==> src/rtl/f_candidate_scheduler_pkg.sv <==
// Shared types and constants for the F-metric candidate scheduler.
// Field/counter width helpers, FSM states and the zero double used to clear the argmax.
package f_candidate_scheduler_pkg;

    typedef enum logic [2:0] {
        IDLE,
        LOAD,
        ISSUE,
        DRAIN,
        DONE
    } state_t;

    localparam logic [63:0] POS_ZERO = 64'h0;

    function automatic int awidth(input int a);
        return $clog2(a) + 1;
    endfunction

    function automatic int nwidth(input int j, input int a);
        return j * $clog2(a) + 1;
    endfunction

endpackage

==> src/rtl/f_tag_fifo.sv <==
// Tag FIFO holding issued candidates until their in-order F results return.
// Latency: first-word fall-through, a pushed word is visible on rd_dat the next cycle.
// Backpressure: writes when full and reads when empty are dropped; the caller's credits prevent both.
module f_tag_fifo #(
    parameter int DEPTH = 8,
    parameter int WIDTH = 8
) (
    input  logic             clk,
    input  logic             rst_n,
    input  logic             wr_vld,
    input  logic [WIDTH-1:0] wr_dat,
    input  logic             rd_rdy,
    output logic [WIDTH-1:0] rd_dat,
    output logic             empty,
    output logic             full
);
    localparam int PW = (DEPTH > 1) ? $clog2(DEPTH) : 1;
    localparam int CW = PW + 1;
    localparam logic [CW-1:0] FULL_CNT = CW'(DEPTH);

    logic [WIDTH-1:0] mem [DEPTH];
    logic [PW-1:0]    wr_ptr;
    logic [PW-1:0]    rd_ptr;
    logic [CW-1:0]    count;
    logic             do_wr;
    logic             do_rd;

    assign empty  = (count == '0);
    assign full   = (count == FULL_CNT);
    assign do_wr  = wr_vld && !full;
    assign do_rd  = rd_rdy && !empty;
    assign rd_dat = mem[rd_ptr];

    always_ff @(posedge clk) begin
        if (do_wr) begin
            mem[wr_ptr] <= wr_dat;
        end
    end

    // Pointers wrap naturally because DEPTH is a power of two.
    always_ff @(posedge clk or negedge rst_n) begin
        if (!rst_n) begin
            wr_ptr <= '0;
            rd_ptr <= '0;
            count  <= '0;
        end else begin
            if (do_wr) begin
                wr_ptr <= wr_ptr + PW'(1);
            end
            if (do_rd) begin
                rd_ptr <= rd_ptr + PW'(1);
            end
            case ({do_wr, do_rd})
                2'b10:   count <= count + CW'(1);
                2'b01:   count <= count - CW'(1);
                default: count <= count;
            endcase
        end
    end

endmodule

==> src/rtl/f_candidate_scheduler.sv <==
// Exhaustive A^J candidate sweep: loads H/y into the F-metric core, streams candidates, keeps the argmax F.
// Latency: first issue 2 cycles after start is sampled; done pulses 2 cycles after the final result.
// Backpressure: issues throttled by MAX_OUT credits and GAP spacing; core results are never stalled.
module f_candidate_scheduler
    import f_candidate_scheduler_pkg::*;
#(
    parameter int J       = 4,
    parameter int A       = 4,
    parameter int MAX_OUT = 8,
    parameter int GAP     = 4,
    localparam int AWIDTH = awidth(A),
    localparam int NWIDTH = nwidth(J, A),
    localparam int XW     = J * AWIDTH
) (
    input  logic            clk,
    input  logic            rst_n,
    input  logic            start,
    input  logic [J*64-1:0] H_in,
    input  logic [127:0]    y_in,
    output logic            busy,
    output logic            done,
    output logic [XW-1:0]   best_x,
    output logic [63:0]     best_F,
    output logic            err,
    output logic [J*64-1:0] core_H,
    output logic [127:0]    core_y,
    output logic            core_H_tvalid,
    output logic [XW-1:0]   core_x,
    output logic            core_x_tvalid,
    input  logic [63:0]     core_F,
    input  logic            core_F_tvalid
);
    localparam int N  = A ** J;
    localparam int OW = $clog2(MAX_OUT) + 1;
    localparam int GW = $clog2(GAP) + 1;

    localparam logic [NWIDTH-1:0] N_L        = NWIDTH'(N);
    localparam logic [NWIDTH-1:0] LAST_L     = NWIDTH'(N - 1);
    localparam logic [OW-1:0]     MAX_OUT_L  = OW'(MAX_OUT);
    localparam logic [GW-1:0]     GAP_RELOAD = GW'(GAP - 1);
    localparam logic [AWIDTH-1:0] DIGIT_MAX  = AWIDTH'(A - 1);

    state_t            state;
    state_t            state_nxt;
    logic [XW-1:0]     x_cnt;
    logic [XW-1:0]     x_nxt;
    logic              carry;
    logic [NWIDTH-1:0] issued;
    logic [NWIDTH-1:0] received;
    logic [OW-1:0]     outstanding;
    logic [GW-1:0]     gap_cnt;
    logic              have_best;
    logic              start_acc;
    logic              issue;
    logic              res_ok;
    logic              res_err;
    logic [XW-1:0]     tag_x;
    logic              tag_empty;
    logic              tag_full;

    f_tag_fifo #(
        .DEPTH (MAX_OUT),
        .WIDTH (XW)
    ) u_tag_fifo (
        .clk    (clk),
        .rst_n  (rst_n),
        .wr_vld (issue),
        .wr_dat (x_cnt),
        .rd_rdy (res_ok),
        .rd_dat (tag_x),
        .empty  (tag_empty),
        .full   (tag_full)
    );

    // Mixed-radix increment: symbol 0 is the least significant digit, each digit wraps at A-1.
    always_comb begin
        x_nxt = x_cnt;
        carry = 1'b1;
        for (int j = 0; j < J; j++) begin
            if (carry) begin
                if (x_cnt[j*AWIDTH +: AWIDTH] == DIGIT_MAX) begin
                    x_nxt[j*AWIDTH +: AWIDTH] = '0;
                end else begin
                    x_nxt[j*AWIDTH +: AWIDTH] = x_cnt[j*AWIDTH +: AWIDTH] + AWIDTH'(1);
                    carry = 1'b0;
                end
            end
        end
    end

    // A result is only legitimate while something is outstanding; otherwise it is flagged.
    assign res_ok  = core_F_tvalid && (outstanding != '0) && !tag_empty;
    assign res_err = core_F_tvalid && (outstanding == '0);

    always_comb begin
        state_nxt     = state;
        start_acc     = 1'b0;
        issue         = 1'b0;
        busy          = (state != IDLE);
        done          = 1'b0;
        core_H_tvalid = 1'b0;
        unique case (state)
            IDLE: begin
                if (start) begin
                    start_acc = 1'b1;
                    state_nxt = LOAD;
                end
            end
            LOAD: begin
                core_H_tvalid = 1'b1;
                state_nxt     = ISSUE;
            end
            ISSUE: begin
                issue = (gap_cnt == '0) && (outstanding < MAX_OUT_L) &&
                        (issued < N_L) && !tag_full;
                if (issue && (issued == LAST_L)) begin
                    state_nxt = DRAIN;
                end
            end
            DRAIN: begin
                if (received == N_L) begin
                    state_nxt = DONE;
                end
            end
            DONE: begin
                done      = 1'b1;
                state_nxt = IDLE;
            end
            default: state_nxt = IDLE;
        endcase
    end

    assign core_x_tvalid = issue;
    assign core_x        = x_cnt;

    always_ff @(posedge clk or negedge rst_n) begin
        if (!rst_n) begin
            state       <= IDLE;
            x_cnt       <= '0;
            issued      <= '0;
            received    <= '0;
            outstanding <= '0;
            gap_cnt     <= '0;
            have_best   <= 1'b0;
            best_x      <= '0;
            best_F      <= POS_ZERO;
            err         <= 1'b0;
            core_H      <= '0;
            core_y      <= '0;
        end else begin
            state <= state_nxt;
            if (start_acc) begin
                core_H      <= H_in;
                core_y      <= y_in;
                x_cnt       <= '0;
                issued      <= '0;
                received    <= '0;
                outstanding <= '0;
                gap_cnt     <= '0;
                have_best   <= 1'b0;
                best_x      <= '0;
                best_F      <= POS_ZERO;
                err         <= 1'b0;
            end else begin
                if (issue) begin
                    x_cnt   <= x_nxt;
                    issued  <= issued + NWIDTH'(1);
                    gap_cnt <= GAP_RELOAD;
                end else if (gap_cnt != '0) begin
                    gap_cnt <= gap_cnt - GW'(1);
                end
                // Unsigned compare orders non-negative doubles correctly; ties keep the earlier tag.
                if (res_ok) begin
                    received  <= received + NWIDTH'(1);
                    have_best <= 1'b1;
                    if (!have_best || (core_F > best_F)) begin
                        best_x <= tag_x;
                        best_F <= core_F;
                    end
                end
                if (res_err) begin
                    err <= 1'b1;
                end
                case ({issue, res_ok})
                    2'b10:   outstanding <= outstanding + OW'(1);
                    2'b01:   outstanding <= outstanding - OW'(1);
                    default: outstanding <= outstanding;
                endcase
            end
        end
    end

endmodule
==> config.mk <==
export PLATFORM = asap7
export DESIGN_NAME = f_candidate_scheduler
export DESIGN_NICKNAME = d
export VERILOG_FILES = /design/src/rtl/f_candidate_scheduler_pkg.sv /design/src/rtl/f_tag_fifo.sv /design/src/rtl/f_candidate_scheduler.sv
export SDC_FILE = /design/constraint.sdc
export NUM_CORES = 1
export LEC_CHECK = 0
export ABC_AREA = 1
export BUFFER_PORTS_ARGS = -buffer_cell BUFx4_ASAP7_75t_R
export CAP_MARGIN = 20
export CORE_MARGIN = 0.75
export CORE_UTILIZATION = 45
export CORNER = TC
export DETAILED_ROUTE_END_ITERATION = 12
export MAX_ROUTING_LAYER = M5
export PLACE_DENSITY_LB_ADDON = 0.25
export SLEW_MARGIN = 20
export SYNTH_ARGS = -nofsm -noshare
export SYNTH_HDL_FRONTEND = slang
export SYNTH_SLANG_ARGS = --single-unit
==> constraint.sdc <==
# times in ps, capacitances in fF
create_clock -name clk -period 460 [get_ports clk]
set_clock_uncertainty 10 [all_clocks]
set_input_delay 69 -clock clk [delete_from_list [all_inputs] [get_ports clk]]
set_output_delay 69 -clock clk [all_outputs]
set_load 2 [all_outputs]
## After elaboration in Yosys (flattened, before gate mapping)

Memories as Yosys holds them, arrays and structs flattened.
Cells that the tools add are included.

| word-level totals | value |
|---|---|
| RAM bits | 96 |
| logic and storage cells | 133 |
| output and inout port bits | 477 |
| flip-flop bits (word level) | 512 |
| memories | 1 |
| latch bits | 0 |
| ROM bits | 0 |

Memories:

| memory | depth | bits a word | rd ports | clocked after memory_dff | wr ports | RTL line | text |
|---|---|---|---|---|---|---|---|
| u_tag_fifo.mem | 8 | 12 | 1 | 0 | 1 | f_tag_fifo.sv:21 | `logic [WIDTH-1:0] mem [DEPTH];` |

| cells by class | value |
|---|---|
| $lt $le $gt $ge | 3 |
| multiplexer cells | 45 |
| add/subtract/negate cells | 13 |
| shift-type cells | 0 |
| div/mod/pow operators | 0 |
| $mul | 0 |
| eq/ne operators | 18 |
| reductions and logical operators | 35 |
| bitwise gates (word level) | 0 |

Operator list:

| kind | number |
|---|---|
| $mux 64 | 3 |
| $gt 64x64->1 | 1 |
| $mux 12 | 5 |
| $mux 3 | 13 |
| $mux 9 | 4 |
| $add 3x1->3 const B | 6 |
| $add 9x1->9 const B | 2 |
| $eq 3x2->1 const B | 6 |
| $mux 1 | 16 |
| $pmux 4 s2 | 2 |
| $reduce_bool 2->1 | 8 |
| $pmux 3 s4 | 1 |
| $reduce_bool 3->1 | 4 |
| $eq 9x8->1 const B | 1 |
| $eq 9x9->1 const B | 1 |
| $logic_and 1x1->1 | 9 |
| $lt 9x9->1 const B | 1 |
| $add 4x1->4 const B | 2 |
| $logic_not 4->1 | 2 |
| $reduce_and 2->1 | 4 |
| $sub 4x1->4 const B | 2 |
| $logic_not 3->1 | 2 |
| $ne 2x2->1 const B | 3 |
| $eq 2x1->1 const B | 2 |
| other kinds (11) | 14 |

## Depth between registers and ports, before layout

| logic depth | value |
|---|---|
| word-level depth | 8 |
| mapped depth | 16 |
| gate-level depth less buffers | 14 |

## Modules after synthesis

A second synthesis with hierarchy kept.

| unflattened totals | value |
|---|---|
| cells, all modules | 3217 |
| area, all modules | 441.876 um^2 |

By module, submodules not included:

| module | seq. area each (um^2) | cells an instance | area an instance (um^2) | instances |
|---|---|---|---|---|
| f_candidate_scheduler | 190.298 | 2585 | 363.129 | 1 |
| f_tag_fifo | 31.784 | 632 | 78.747 | 1 |

## Least setup slack after synthesis

No wires, ideal clock.

| timing | value |
|---|---|
| path type | reg2reg |
| start point | reg outstanding[0] |
| end point | reg outstanding[3] |
| required time | 441.7 ps |
| buffers on the path | 0 |
| arrival time | 399.6 ps |
| library setup time | 8.3 ps |
| setup slack | 42.1 ps |
| cell stages (with the launch flop) | 13 |
| cells stage by stage | DFFASRHQNx1 AND4x1 OR3x1 INVx1 AND2x2 INVx1 FAx1 INVx1 FAx1 XOR2x2 NOR2x1 AO21x1 OA21x2 |

| on the way | value |
|---|---|
| longest elaborated chain between the ends | 8 |
| elaborated cells on any way between the ends | 15 |
| classes of those cells | add/sub: 2; order compare: 1; eq/ne: 2; mux: 3; reduce/logical: 7 |

Ends and longest elaborated chain:

| item | RTL line | text |
|---|---|---|
| start: declaration | f_candidate_scheduler.sv:50 | `logic [OW-1:0] outstanding;` |
| start signal: assignment | f_candidate_scheduler.sv:185 | `2'b10: outstanding <= outstanding + OW'(1);` |
| start signal: assignment | f_candidate_scheduler.sv:186 | `2'b01: outstanding <= outstanding - OW'(1);` |
| start signal: assignment | f_candidate_scheduler.sv:187 | `default: outstanding <= outstanding;` |
| $lt 4x4->1 | f_candidate_scheduler.sv:114 | `issue = (gap_cnt == '0) && (outstanding < MAX_OUT_L) &&` |
| $logic_and 1x1->1 (2 in a row) | f_candidate_scheduler.sv:114 |  |
| $logic_and 1x1->1 | f_candidate_scheduler.sv:115 | `(issued < N_L) && !tag_full;` |
| $mux 1 | f_candidate_scheduler.sv:102 | `unique case (state)` |
| $eq 2x1->1 / $eq 2x2->1 (equally long branches) | f_candidate_scheduler.sv:184 | `case ({issue, res_ok})` |
| $pmux 4 s2 | f_candidate_scheduler.sv:184 |  |
| $mux 4 | f_candidate_scheduler.sv:152 | `if (start_acc) begin` |

Parallel ways exist; a longest one is shown, timed or not.
A chain may end at the register's enable or synchronous reset.

## Final worst setup path

| timing | value |
|---|---|
| start point | reg best_F[22] |
| end point | reg best_F[15] |

| on the way | value |
|---|---|
| longest elaborated chain between the ends | 4 |

Ends and longest elaborated chain:

| item | RTL line | text |
|---|---|---|
| start: declaration | f_candidate_scheduler.sv:23 | `output logic [63:0] best_F,` |
| start signal: assignment | f_candidate_scheduler.sv:178 | `best_F <= core_F;` |
| $gt 64x64->1 | f_candidate_scheduler.sv:176 | `if (!have_best \|\| (core_F > best_F)) begin` |
| $logic_or 1x1->1 | f_candidate_scheduler.sv:176 |  |
| $reduce_bool 2->1 (no line) | n/a |  |
| $reduce_and 2->1 (no line) | n/a |  |

Every way passes these cells.

==> flow_summary.ini <==
[run_status]
outcome = finished clean

[placed_design]
io_buffer_count = 928
gp_congestion = 0.673
hpwlAfterDp_um = 9160
dp_cells = 4692

[setup_path]
cp_top_family = simple AND/OR/NAND/NOR gates
worstSetupPathType = flip-flop to flip-flop
worst_path_largest_cell_delay_ps = 74
crit_chain = XNOR2x2, NOR2x1, NAND2x1, NOR2x1, NAND2x1, NOR2x1, NAND2x1, NOR2x2, INVx2, OAI21x1, AOI21x1, BUFx24, NAND2x2, NAND2x2
cp_data_required_time_ps = 524
path_buf_inv = 2
start_kind = flip-flop
cp_num_cells = 14
worstRegToRegCells = 14
cp_slowest_cell = DFFASRHQNx1
arrival_ps = 517
path_max_fanout = 37
end_kind = flip-flop

[drt]
ant_nets = 0
viasPerCell = 6.77
drc = 0
drt_iter0_markers = 752
wl_per_cell_um = 2.41
vias = 35200
first_pass_iters = 4
wirelength_um = 12500

[sta]
max-slew-margin-rel_pct = 18.3
worst_slew_pin_slew_ps = 261
setup_viol = 0
hold_violations = 0
fmax_mhz = 2200
setup-tns-final_ps = 0
rsz0062_at_grt = no
finalCritPeriodShare_pct = 98.6
final_max_slew_viol_count = 0
min_period_ps = 454

[die]
ios = 929
dieHeight_um = 32.7
die_w_um = 32.7
rows = 115
die-area_um2 = 1070
core_um2 = 969
start_util_pct = 45.3

[synthesis]
ys.warnings.count = 1
synthesis.instances = 3111
ys.flop_type = DFFASRHQNx1
yosys.area.top_type_share_pct = 44.2
yosys.area.top_type = DFFASRHQNx1
synth_area_leaders = DFFASRHQNx1 (44%), AO21x1 (11%), AND3x1 (8.4%)
synth_seq_area_share_pct = 50.6
ys_ff_latch = 608
syn_area_per_cell_um2 = 0.141
yosys.cell_types.count = 42
synth_area_um2 = 439
async_reset_ff_share_pct = 84.2

[grt]
grt_max_degree = 151
grt_pass1_vias = 31600
grt_pass1_wl_um = 18500
overflow = 0
grt_usage_pct = 17.7

[power_and_ir_drop]
power_density_nw_per_um2 = 7450
p_leak_nw = 528
ir_drop_v = 0.00418

[finish]
layout_commonest_cell = BUFx4
nets = 5337
layout_common_cells = BUFx4 (926), INVx1 (552), AO21x1 (547)
syn2layout_area_growth_pct = 37.4
final_cells = 5198
antennaDiodeCount = 0
finish.utilization_pct = 62.3
drive_above_1_share_pct = 37.0

[cts]
h-tree-depth = 2
cts_tree = done
root_buffer = BUFx8
cts_buffers = 36
clk_latency_ps = 98
clk_path_buf_depth = 3
cts.sinks = 608
clk_pin_slew_ps = 18

[hold_path]
hold_depth = 3
worst_hold_path_type = input pin to flip-flop

[run]
drv_cap = 0
tightest hold or removal path, stage by stage:
cell    delay, ps
BUFx4          22
AND3x1         17
AO21x1         18
worst paths after layout:
path | from | slack [ps] | endpoint
min reg2reg | issued[6] | 47 | issued[6]
max reg2reg | best_F[22] | 6 | best_F[15]
min in group asynchronous | rst_n | 19 | core_H[61]
min | y_in[9] | 7 | core_y[9]
max | best_F[22] | 6 | best_F[15]
max in group asynchronous | rst_n | 297 | core_H[207]
cell families (layout without fill, tap and decap cells):
logic type / after synthesis / count (layout) / synth area share [%]
compound gates: 707 / 707 / 15.4
xor+xnor: 60 / 60 / 2.20
fa+ha+maj: 9 / 9 / 0.319
buf+inv: 750 / 2038 / 9.25
flops: 608 / 608 / 50.6
other cells: 1 / 512 / 0.00996
simple gates: 976 / 976 / 22.3
registers in the layout, indices dropped and copies added, names as in the netlist:
| register | flops |
|---|---|
| core_H | 256 |
| core_y | 128 |
| u_tag_fifo.mem | 96 |
| best_F | 64 |
| best_x | 12 |
| core_x | 12 |
| issued | 9 |
| received | 9 |
| outstanding | 4 |
| u_tag_fifo.count | 4 |
| gap_cnt | 3 |
| state | 3 |
| u_tag_fifo.rd_ptr | 3 |
| u_tag_fifo.wr_ptr | 3 |
| err | 1 |
| have_best | 1 |
through the flow:
| stage | power, mW | cell area, µm² | setup WS [ps] | hold WS (ps) |
|---|---|---|---|---|
| 2_1_floorplan | 2.77 | 462 | 42.1 | 37.8 |
| 3_3_place_gp | 3.19 | 555 | 28.5 | 48.0 |
| 3_5_place_dp | 3.20 | 555 | 21.9 | 48.3 |
| 4_1_cts | 4.49 | 601 | 3.81 | 0.197 |
| 5_1_grt | 4.64 | 603 | 0.365 | 0.250 |
| 6_report | 4.50 | 603 | 6.44 | 7.48 |
power breakdown:
part | internal, mW | switching, mW | total (mW)
registers | 1.24 | 0.122 | 1.37
logic | 0.890 | 1.00 | 1.89
clock network | 0.668 | 0.570 | 1.24
total | 2.80 | 1.70 | 4.50
layer usage:
layer	part of all wire (%)	wire (µm)	vias up	track usage [%]
M1	-	-	12900	-
M2	34	4190	18900	30.7
M3	45	5630	2806	25.5
M4	15	1890	603	6.49
M5	6.3	792	0	4.86
M6	0	0	0	-
M7	0	0	-	-
cell type report:
type | instances | area [µm²]
clock inverter | 9 | 1.04
sequential | 608 | 222
fill | 4904 | 366
tie | 512 | 22.4
clock buffer | 57 | 14.6
inverter | 558 | 24.6
timing repair buffer | 1414 | 134
multi-input combinational | 1752 | 177
tap | 288 | 8.40
synthesized netlist by cell type (10+ instances only):
cell type,instances
OR3x1,17
NOR2x1,168
BUFx12f,10
DFFASRHQNx1,512
AND2x2,20
DFFHQNx1,96
XOR2x2,25
NAND2x1,140
AND3x1,424
AO21x1,547
OA21x2,41
INVx1,552
AOI21x1,33
XNOR2x2,32
AOI22x1,10
OAI21x1,36
AOI221x1,12
NAND2x2,175
BUFx2,178
OA211x2,10
what timing repair did:
action | 4_1_cts | 5_1_grt
setup buffers | 0 | 11
hold buffers | 412 | 16
endpoints found under the hold margin | 516 | 16
cloned | 0 | 0
setup endpoints to repair | 1 | 9
(Power assumes the default switching activity.)
